[src/rtl/hazard_detect_unit.sv]
// Hazard detection for the 5-stage MIPS pipeline: MEM/WB match flags for the forwarding unit,
// a load-use stall FSM that holds PC and IF/ID and bubbles ID/EX, and saturating perf counters.
module hazard_detect_unit #(
    parameter int unsigned LOAD_LAT = 1,
    parameter int unsigned CNT_W    = 16
) (
    input  logic             CLK,
    input  logic             RST,
    input  logic             pipe_en,
    input  logic             flush,
    input  logic [4:0]       rs_id,
    input  logic [4:0]       rt_id,
    input  logic [4:0]       ex_rs,
    input  logic [4:0]       ex_rt,
    input  logic [4:0]       ex_rd,
    input  logic             ex_regwen,
    input  logic             ex_memread,
    input  logic [4:0]       mem_rd,
    input  logic             mem_regwen,
    input  logic [4:0]       wb_rd,
    input  logic             wb_regwen,
    output logic             data_hazard_mem,
    output logic             data_hazard_wb,
    output logic             pc_hold,
    output logic             ifid_hold,
    output logic             idex_bubble,
    output logic             stalling,
    output logic [CNT_W-1:0] stall_cnt,
    output logic [CNT_W-1:0] fwd_cnt
);

    typedef enum logic [0:0] {StRun, StStall} state_e;

    // The RUN cycle that detects the load-use counts as the first held cycle.
    localparam logic [2:0] LatInit    = 3'(LOAD_LAT - 1);
    localparam bit         MultiCycle = (LOAD_LAT > 1);

    state_e           state_q;
    logic [2:0]       lat_q;
    logic [CNT_W-1:0] stall_cnt_q;
    logic [CNT_W-1:0] fwd_cnt_q;

    logic haz_mem;
    logic haz_wb;
    logic load_use;
    logic hold;
    logic in_stall;

    always_comb begin
        haz_mem  = mem_regwen & (mem_rd != 5'd0) & ((mem_rd == ex_rs) | (mem_rd == ex_rt));
        haz_wb   = wb_regwen & (wb_rd != 5'd0) & ((wb_rd == ex_rs) | (wb_rd == ex_rt));
        load_use = ex_memread & ex_regwen & (ex_rd != 5'd0) &
                   ((ex_rd == rs_id) | (ex_rd == rt_id));
        in_stall = (state_q == StStall);
        // Flush squashes the dependent instruction, so holding it would be pointless.
        hold     = ~RST & ~flush & (in_stall | load_use);
    end

    assign data_hazard_mem = ~RST & haz_mem;
    assign data_hazard_wb  = ~RST & haz_wb;
    assign pc_hold         = hold;
    assign ifid_hold       = hold;
    assign idex_bubble     = hold;
    assign stalling        = ~RST & in_stall;
    assign stall_cnt       = stall_cnt_q;
    assign fwd_cnt         = fwd_cnt_q;

    always_ff @(posedge CLK) begin
        if (RST) begin
            state_q     <= StRun;
            lat_q       <= 3'd0;
            stall_cnt_q <= '0;
            fwd_cnt_q   <= '0;
        end else if (pipe_en) begin
            unique case (state_q)
                StRun: begin
                    if (load_use && !flush && MultiCycle) begin
                        state_q <= StStall;
                        lat_q   <= LatInit;
                    end
                end
                StStall: begin
                    if (flush || lat_q <= 3'd1) begin
                        state_q <= StRun;
                        lat_q   <= 3'd0;
                    end else begin
                        lat_q <= lat_q - 3'd1;
                    end
                end
            endcase

            if (idex_bubble && stall_cnt_q != '1) begin
                stall_cnt_q <= stall_cnt_q + CNT_W'(1);
            end
            if ((data_hazard_mem || data_hazard_wb) && fwd_cnt_q != '1) begin
                fwd_cnt_q <= fwd_cnt_q + CNT_W'(1);
            end
        end
    end

endmodule

[config.mk]
export PLATFORM = asap7
export DESIGN_NAME = hazard_detect_unit
export DESIGN_NICKNAME = d
export VERILOG_FILES = /design/src/rtl/hazard_detect_unit.sv
export SDC_FILE = /design/constraint.sdc
export NUM_CORES = 1
export LEC_CHECK = 0
export ABC_CLOCK_PERIOD_IN_PS = 630
export BUFFER_PORTS_ARGS = -buffer_cell BUFx2_ASAP7_75t_R
export CORE_ASPECT_RATIO = 1.2
export CORE_MARGIN = 1.5
export CORE_UTILIZATION = 57
export CORNER = TC
export DETAILED_ROUTE_END_ITERATION = 7
export HOLD_SLACK_MARGIN = 3.0
export PLACE_DENSITY = 0.94
export SKIP_CTS_REPAIR_TIMING = 1
export SYNTH_ARGS = -nofsm -noshare
export SYNTH_HDL_FRONTEND = slang
export SYNTH_SLANG_ARGS = --single-unit
[constraint.sdc]
# times in ps, capacitances in fF
create_clock -name CLK -period 630 [get_ports CLK]
set_input_delay 63 -clock CLK [delete_from_list [all_inputs] [get_ports CLK]]
set_output_delay 63 -clock CLK [all_outputs]
set_load 0.5 [all_outputs]
==> PnR_summary.wiki, run 1 <==
{| class="wikitable"
! Metric !! Value
|-
| Outcome || completed
|-
| Number of fill cells in the layout || 314
|-
| Horizontal extent of the die || 10.1 µm
|-
| Tmin final || 393 ps
|-
| Total overflow reported by the global router || 0
|-
| Layout-stage area growth over the synthesis result || 20.2%
|-
| Post-synthesis async set-or-reset flop share || 0
|-
| Syn Nets || 314
|-
| Initial core utilization || 0.582
|-
| Total detailed-routing wirelength || 698 µm
|-
| Final count of pins violating max slew || 0
|-
| TritonCTS buffer count || 5
|-
| Worst path required time || 669 ps
|-
| Number of buffer cells added on primary ports || 80
|-
| Sequential element share of the synthesized area || 0.305
|-
| Placer Congestion || 0.577
|-
| Most used flip-flop cell after synthesis || DFFHQNx1
|-
| Final core occ || 0.700
|-
| Biggest cell delay along the critical path || 75 ps
|-
| Critical path arrival || 432 ps
|-
| Level count of the clock H-tree || 2
|-
| Max-capacitance violation count || 0
|-
| M2 layer wirelength in the final routing || 227 µm
|-
| DRC || 0
|-
| Leading cell types by count after synthesis || 41 x INVx1, 36 x DFFHQNx1, 32 x XNOR2x2
|-
| Most frequent CP cell || OR4x1
|-
| Achievable frequency || 2.55 GHz
|-
| Setup slack of the most critical reg-to-reg path || 237 ps
|-
| Total of flip-flops plus latches after synthesis || 36
|-
| Largest net degree at the start of global routing || 29
|-
| Leading area contributor after synthesis || DFFHQNx1
|-
| Most frequently used cell type in the post-synthesis netlist || INVx1
|-
| Highest metal layer with signal wires || M5
|-
| Endpoint class of the critical path || flip-flop
|-
| Antenna violation net count after detailed routing || 0
|-
| Vertical die dimension || 11.5 µm
|-
| Design Power || 124 µW
|-
| Warnings, synthesis || 1
|-
| Final Cycle Share || 0.623
|-
| Cell with the biggest individual delay on the critical path || OA211x2
|-
| Path class of the lowest-slack min-delay path || in -> reg
|-
| Largest fanout on the critical path || 24
|-
| Unrepaired setup endpoints after global routing || false
|-
| Rows || 31
|-
| Clock tree from TritonCTS || built
|-
| Starting DRC count in detailed routing || 43
|-
| I/O pin count || 81
|-
| Fraction of layout cells with a size suffix above 1 || 0.454
|-
| Final net count || 389
|-
| Sequence of cells on the critical path || OR5x1 > OR4x1 > OR4x1 > OA211x2 > NAND3x2 > AND3x2
|-
| DRT Pass-1 Iters || 4
|-
| Power per standard cell area || 3000 nW/µm²
|-
| Synthesized cell area || 34.5 µm²
|-
| Largest cells by area after synthesis || DFFHQNx1 30%, XNOR2x2 15%, AO21x1 5.3%
|-
| Detail Route M4 WL || 80 µm
|-
| Vias per Instance || 6.32
|-
| Maximum clock insertion buffer count || 2
|-
| Largest vdd supply drop || 1.06 mV
|-
| Worst rel slew slack || 0.633
|-
| Post-Syn Instances || 271
|-
| Startpoint types || flip-flop
|-
| Worst clock skew || 5.36 ps
|-
| Antenna Cells || 0
|-
| Critical path start-end classification || reg -> reg
|-
| Cell at the root of the clock tree || BUFx2
|-
| Number of hold-slack violations in the final timing report || 0
|-
| Global routing usage summed across all routing layers || 0.0738
|-
| Setup-violating endpoint count in the final report || 0
|-
| Post-Route Setup TNS || 0 ps
|-
| Clock latency reported for the late side of the worst-skew pair || 53 ps
|-
| Routed wire length on M3 || 338 µm
|-
| Detail Placement HPWL || 581 µm
|-
| Die ar. || 116 µm²
|-
| TritonCTS Sinks || 36
|-
| Static Leakage || 0.0369 µW
|-
| First-pass GRT wire length || 1130 µm
|-
| Worst Max-Slew Pin Slew || 118 ps
|-
| Core Region || 59.2 µm²
|-
| DR WL/cell || 1.71 µm
|-
| Clock-pin slew on the worst setup and hold paths || 33 ps
|-
| Total via count in the routed design || 2577
|-
| Vias in the first global route || 2591
|-
| Synth top area share || 0.305
|-
| Mean Syn Cell Area || 0.127 µm²
|-
| Count of cell types in the netlist || 32
|}
==> logic make-up (layout without fill, tap and decap cells) <==
group | Yosys count | in the layout | synth area share
and+or+nand+nor | 93 | 93 | 0.269
AOI/OAI and AO/OA | 56 | 56 | 0.185
buffers and inverters | 54 | 129 | 0.0926
DFF | 36 | 36 | 0.305
xor gates and xnor gates | 32 | 32 | 0.149
==> cell type report <==
class                           count  area [µm²]  area share
Clock buffer                        7       0.642      0.0155
Inverter                           41        1.79      0.0433
Multi-Input combinational cell    181        20.8       0.501
Sequential cell                    36        10.5       0.253
Tap cell                           62        1.81      0.0436
Timing Repair Buffer               81        5.92       0.143
==> critical path: cells and delay by family (launching register included) <==
kind            cells  cell delay, ps
simple gates        5             227
compound gates      1              75
flops               1              74
==> placed cells by master, fill, tap and decap left out, types with 4 or more instances in the layout <==
cell type,instances
NAND2x1,12
DFFHQNx1,36
INVx1,41
AND3x1,13
AND4x1,6
AO21x1,21
AND2x2,6
OA21x2,8
AOI21x1,5
XNOR2x2,32
OR4x1,9
OR2x2,5
OR5x1,4
BUFx2,86
NOR2x1,17
AND5x1,7
OA211x2,11
OR3x1,5
AOI211x1,6
==> power breakdown <==
| group | total (µW) | internal (µW) | switching (µW) | leakage [µW] |
|---|---|---|---|---|
| combinational | 19.3 | 11.9 | 7.39 | 0.0283 |
| sequential | 67.2 | 67.1 | 0.0768 | 0.00787 |
| clock | 37.9 | 16.3 | 21.6 | 0.000716 |
| total | 124 | 95.3 | 29.1 | 0.0369 |
==> through the flow <==
| step | std cells | hold slack [ps] | worst slack [ps] | cell area [µm²] |
|---|---|---|---|---|
| floorplan | 271 | 53.4 | 275 | 34.5 |
| finish | 408 | 35.5 | 237 | 41.4 |
| detailed placement | 401 | 56.8 | 242 | 40.8 |
| global route | 408 | 34.2 | 228 | 41.4 |
| global placement | 401 | 56.5 | 246 | 40.8 |
| CTS | 408 | 34.9 | 240 | 41.4 |
==> per-layer routing <==
metal,track usage,vias up
M1,-,1073
M2,0.133,1314
M3,0.153,149
M4,0.0357,41
M5,0.0387,0
M6,0,0
M7,0,-
==> state kept, by name, indices dropped and copies added (netlist names) <==
signal,count
stall_cnt,16
lat_q,3
fwd_cnt,16
in_stall,1
==> final timing paths <==
| kind | from | end | depth (start not counted) |
|---|---|---|---|
| hold / removal | pipe_en | in_stall$_SDFFE_PP0P_ | 2 |
| hold reg to reg | stall_cnt[15]$_SDFFE_PP0P_ | stall_cnt[15]$_SDFFE_PP0P_ | 1 |
| setup / recovery | fwd_cnt[4]$_SDFFE_PP0P_ | fwd_cnt[8]$_SDFFE_PP0P_ | 6 |
| setup reg to reg | fwd_cnt[4]$_SDFFE_PP0P_ | fwd_cnt[8]$_SDFFE_PP0P_ | 6 |
(Power assumes the default switching activity.)
==> inputs of run 2 (changes only) <==
Settings changed: ABC_CLOCK_PERIOD_IN_PS 630 to 370, CORE_UTILIZATION 57 to 53, PLACE_DENSITY 0.94 to 0.89.
Clock period 630 ps to 370 ps, I/O delays scaled along.
==> PnR_summary.wiki, run 2 (synthesized netlist as in run 1, its figures left out) <==
{| class="wikitable"
! Metric !! Value
|-
| Combinational share of power || 0.147
|-
| Largest fanout on the critical path || 22
|-
| Leading cell types in the layout, fill and taps excluded || 85 x BUFx2, 41 x INVx1, 36 x DFFHQNx1
|-
| Detail Route M4 WL || 82 µm
|-
| Placer Congestion || 0.574
|-
| Outcome || completed
|-
| Final core occ || 0.675
|-
| Static Leakage || 0.0396 µW
|-
| Layout-stage area growth over the synthesis result || 24.2%
|-
| Routed wire length on M3 || 360 µm
|-
| Setup slack of the most critical reg-to-reg path || 16 ps
|-
| Critical path start-end classification || reg -> reg
|-
| Switching share of total power || 0.224
|-
| Critical path arrival || 393 ps
|-
| TritonCTS buffer count || 5
|-
| Hold worst-path end || in_stall$_SDFFE_PP0P_
|-
| Total detailed-routing wirelength || 732 µm
|-
| Cell with the biggest individual delay on the critical path || OA211x2
|-
| Final net count || 401
|-
| DRC || 0
|-
| I/O pin count || 81
|-
| Cell internal power dissipation || 176 µW
|-
| Level count of the clock H-tree || 2
|-
| Number of fill cells in the layout || 342
|-
| Clock tree from TritonCTS || built
|-
| Cell count of the worst hold path || 2
|-
| Detail Placement HPWL || 599 µm
|-
| Final Cycle Share || 0.957
|-
| Clock-pin slew on the worst setup and hold paths || 36 ps
|-
| Clock latency reported for the late side of the worst-skew pair || 53 ps
|-
| Hold_sp || pipe_en
|-
| Setup-violating endpoint count in the final report || 0
|-
| TritonCTS Sinks || 36
|-
| Antenna Cells || 0
|-
| Post-Route Setup TNS || 0 ps
|-
| Number of buffer cells added on primary ports || 80
|-
| Reg-to-reg critical path startpoint || stall_cnt[1]$_SDFFE_PP0P_
|-
| Endpoint class of the critical path || flip-flop
|-
| Number of hold-slack violations in the final timing report || 0
|-
| Power per standard cell area || 5300 nW/µm²
|-
| DRT Pass-1 Iters || 3
|-
| Most common library cell in the layout ignoring fill and taps || BUFx2
|-
| Max-capacitance violation count || 0
|-
| Area used by multi-input combinational logic || 20.9 µm²
|-
| Unrepaired setup endpoints after global routing || false
|-
| Global routing usage summed across all routing layers || 0.0720
|-
| M2 layer wirelength in the final routing || 239 µm
|-
| Vias per Instance || 6.30
|-
| Path class of the lowest-slack min-delay path || in -> reg
|-
| Placement-stage cell area || 41.8 µm²
|-
| Vias in the first global route || 2731
|-
| First-pass GRT wire length || 1170 µm
|-
| Total overflow reported by the global router || 0
|-
| Fraction of layout cells with a size suffix above 1 || 0.474
|-
| Biggest cell delay along the critical path || 71 ps
|-
| Worst Max-Slew Pin Slew || 96.6 ps
|-
| Tmin final || 354 ps
|-
| Worst path required time || 409 ps
|-
| Storage cell area || 10.5 µm²
|-
| Worst clock skew || 6.04 ps
|-
| Worst rel slew slack || 0.698
|-
| Switching power of the nets || 50.9 µW
|-
| Horizontal extent of the die || 10.4 µm
|-
| Core Region || 63.5 µm²
|-
| Fraction of power consumed by sequential logic || 0.504
|-
| Vertical die dimension || 11.8 µm
|-
| Post-layout instance area || 42.8 µm²
|-
| Antenna violation net count after detailed routing || 0
|-
| DR WL/cell || 1.73 µm
|-
| Final count of pins violating max slew || 0
|-
| Total via count in the routed design || 2667
|-
| Maximum clock insertion buffer count || 2
|-
| Initial core utilization || 0.543
|-
| Largest vdd supply drop || 1.73 mV
|-
| Achievable frequency || 2.83 GHz
|-
| Cell at the root of the clock tree || BUFx2
|-
| Proportion of power drawn by the clock network || 0.349
|-
| Sequence of cells on the critical path || OR4x1 > OR4x1 > OA21x2 > OA211x2 > NAND2x1 > OA211x2
|-
| Rows || 32
|-
| Worst Reg-to-Reg Cells || 6
|-
| Starting DRC count in detailed routing || 41
|-
| Largest net degree at the start of global routing || 29
|-
| RR Endpoint || stall_cnt[14]$_SDFFE_PP0P_
|-
| Die ar. || 123 µm²
|-
| Startpoint types || flip-flop
|}
run 2: cell type report:
cell class                 instances  share of cell area
inverter                          41              0.0419
clock buffer                       8              0.0208
timing repair buffer              92               0.161
multi-input combinational        182               0.488
tap                               64              0.0436
sequential                        36               0.245
run 2: worst max-delay path by stage:
stage	from	end	slack (ps)	depth (start not counted)
CTS	fwd_cnt[7]$_SDFFE_PP0P_	fwd_cnt[8]$_SDFFE_PP0P_	5	6
global route	fwd_cnt[7]$_SDFFE_PP0P_	fwd_cnt[8]$_SDFFE_PP0P_	9	6
global placement	fwd_cnt[7]$_SDFFE_PP0P_	fwd_cnt[8]$_SDFFE_PP0P_	13	6
detailed placement	fwd_cnt[6]$_SDFFE_PP0P_	fwd_cnt[8]$_SDFFE_PP0P_	7	6
floorplan	fwd_cnt[4]$_SDFFE_PP0P_	fwd_cnt[8]$_SDFFE_PP0P_	15	8
finish	stall_cnt[1]$_SDFFE_PP0P_	stall_cnt[14]$_SDFFE_PP0P_	16	6
run 2: metrics by stage:
stage	cells	hold slack, ps	setup slack (ps)	power (µW)
2_1_floorplan	271	40.6	15.3	141
3_3_place_gp	414	55.9	13.3	152
3_5_place_dp	414	57.0	7.39	153
4_1_cts	422	8.46	5.03	227
5_1_grt	423	8.85	8.83	232
6_report	423	11.1	16.0	227
run 2: critical path, delay by kind of cell (launching register included):
kind / cells / cell delay [ps]
flops: 1 / 70
compound gates: 3 / 133
simple gates: 3 / 132
run 2: power by group through the flow:
stage          clock network (µW)  registers [µW]  logic [µW]
6_report                     79.1             114        33.4
4_1_cts                      79.5             114        33.4
2_1_floorplan                   0             120        21.3
3_5_place_dp                    0             120        33.3
5_1_grt                      83.4             114        34.7
3_3_place_gp                    0             120        32.8
run 2: metal layers:
| layer | global-route usage | vias up | share of wire |
|---|---|---|---|
| M5 | 0.0363 | 0 | 0.068 |
| M3 | 0.153 | 164 | 0.49 |
| M4 | 0.0347 | 39 | 0.11 |
| M1 | - | 1101 | - |
| M2 | 0.127 | 1363 | 0.33 |
| M7 | 0 | - | 0 |
| M6 | 0 | 0 | 0 |
==> inputs of run 3 (changes only) <==
Settings changed: ABC_CLOCK_PERIOD_IN_PS 370 to 430, CORE_UTILIZATION 53 to 57, PLACE_DENSITY 0.89 to 0.94, RECOVER_POWER set to 50.
Clock period 370 ps to 430 ps, I/O delays scaled along.
==> PnR_summary.wiki, run 3 (synthesized netlist as in run 1, its figures left out) <==
{| class="wikitable"
! Metric !! Value
|-
| Outcome || completed
|-
| Critical path start-end classification || reg -> reg
|-
| Layout-stage area growth over the synthesis result || 20.1%
|-
| Power per standard cell area || 4310 nW/µm²
|-
| Antenna violation net count after detailed routing || 0
|-
| Achievable frequency || 2.56 GHz
|-
| Clock latency reported for the late side of the worst-skew pair || 52 ps
|-
| Horizontal extent of the die || 10.1 µm
|-
| Endpoint class of the critical path || flip-flop
|-
| Maximum clock insertion buffer count || 2
|-
| Post-Route Setup TNS || 0 ps
|-
| Total detailed-routing wirelength || 705 µm
|-
| Vias in the first global route || 2631
|-
| Total overflow reported by the global router || 0
|-
| Static Leakage || 0.0367 µW
|-
| Final Cycle Share || 0.909
|-
| Design Power || 179 µW
|-
| Vertical die dimension || 11.5 µm
|-
| Number of hold-slack violations in the final timing report || 0
|-
| Vias per Instance || 6.43
|-
| Placer Congestion || 0.572
|-
| Total via count in the routed design || 2630
|-
| TritonCTS Sinks || 36
|-
| Level count of the clock H-tree || 2
|-
| Leading cell types in the layout, fill and taps excluded || 88 x BUFx2, 41 x INVx1, 36 x DFFHQNx1
|-
| Critical path arrival || 431 ps
|-
| DRC || 0
|-
| Antenna Cells || 0
|-
| Setup-violating endpoint count in the final report || 0
|-
| Worst clock skew || 4.25 ps
|-
| Unrepaired setup endpoints after global routing || false
|-
| Path class of the lowest-slack min-delay path || in -> reg
|-
| Fraction of layout cells with a size suffix above 1 || 0.455
|-
| Most common library cell in the layout ignoring fill and taps || BUFx2
|-
| Final net count || 389
|-
| DR WL/cell || 1.72 µm
|-
| Worst path required time || 470 ps
|-
| I/O pin count || 81
|-
| TritonCTS buffer count || 5
|-
| Startpoint types || flip-flop
|-
| Core Region || 59.2 µm²
|-
| DRT Pass-1 Iters || 2
|-
| Largest vdd supply drop || 1.17 mV
|-
| Worst rel slew slack || 0.631
|-
| Max-capacitance violation count || 0
|-
| Worst Max-Slew Pin Slew || 118 ps
|-
| First-pass GRT wire length || 1140 µm
|-
| Number of buffer cells added on primary ports || 80
|-
| Final core occ || 0.699
|-
| Clock tree from TritonCTS || built
|-
| Initial core utilization || 0.582
|-
| Die ar. || 116 µm²
|-
| Starting DRC count in detailed routing || 58
|-
| Tmin final || 391 ps
|-
| Global routing usage summed across all routing layers || 0.0746
|-
| Smallest hold slack || 15.4 ps
|-
| Clock-pin slew on the worst setup and hold paths || 32 ps
|-
| Rows || 31
|-
| Detail Placement HPWL || 589 µm
|-
| Largest fanout on the critical path || 24
|-
| Cell at the root of the clock tree || BUFx2
|-
| Final count of pins violating max slew || 0
|-
| Largest net degree at the start of global routing || 29
|}
run 3: cell count changes in the layout (fill, tap and decap cells not counted):
cell     delta
OA211x2     -1
BUFx10      -2
BUFx3      -12
BUFx2       +3
run 3: per-stage QoR:
step | instance area, µm² | setup WS [ps] | instances
after floorplan | 34.5 | 75.3 | 271
after global placement | 40.8 | 46.6 | 401
after detailed placement | 40.8 | 41.5 | 401
after CTS | 41.4 | 41.0 | 409
final | 41.4 | 39.3 | 409
after global routing | 41.4 | 28.4 | 409
run 3: cell type report:
cell class,count,area (µm²)
fill,316,17.8
timing repair buffer,81,5.90
multi-input combinational,181,20.8
clock buffer,8,0.627
sequential,36,10.5
tap,62,1.81
inverter,41,1.79
run 3: worst max-delay path, stage by stage (launching register included):
cell,delay [ps]
DFFHQNx1,73
OR5x1,63
OR4x1,53
OR4x1,38
OA211x2,75
NAND3x2,40
AND3x2,33
run 3: power breakdown:
part	switching [µW]	leakage, µW	internal (µW)	total [µW]
Clock	31.4	0.000614	20.6	52.0
Sequential	0.109	0.00787	98.4	98.5
Combinational	10.9	0.0282	17.3	28.2
Total	42.4	0.0367	136	179
run 3: final timing paths:
| path | to | cells past startpoint | from | slack (ps) |
|---|---|---|---|---|
| hold reg to reg | in_stall$_SDFFE_PP0P_ | 1 | in_stall$_SDFFE_PP0P_ | 56 |
| hold / removal | in_stall$_SDFFE_PP0P_ | 2 | pipe_en | 15 |
| setup / recovery | fwd_cnt[8]$_SDFFE_PP0P_ | 6 | fwd_cnt[4]$_SDFFE_PP0P_ | 39 |
| setup reg to reg | fwd_cnt[8]$_SDFFE_PP0P_ | 6 | fwd_cnt[4]$_SDFFE_PP0P_ | 39 |
run 3: layer usage:
layer | global-route usage | wire length, µm | vias up
M6 | 0 | 0 | 0
M2 | 0.144 | 237 | 1348
M5 | 0.0391 | 50 | 0
M7 | 0 | 0 | -
M1 | - | - | 1074
M4 | 0.0361 | 78 | 45
M3 | 0.147 | 338 | 163
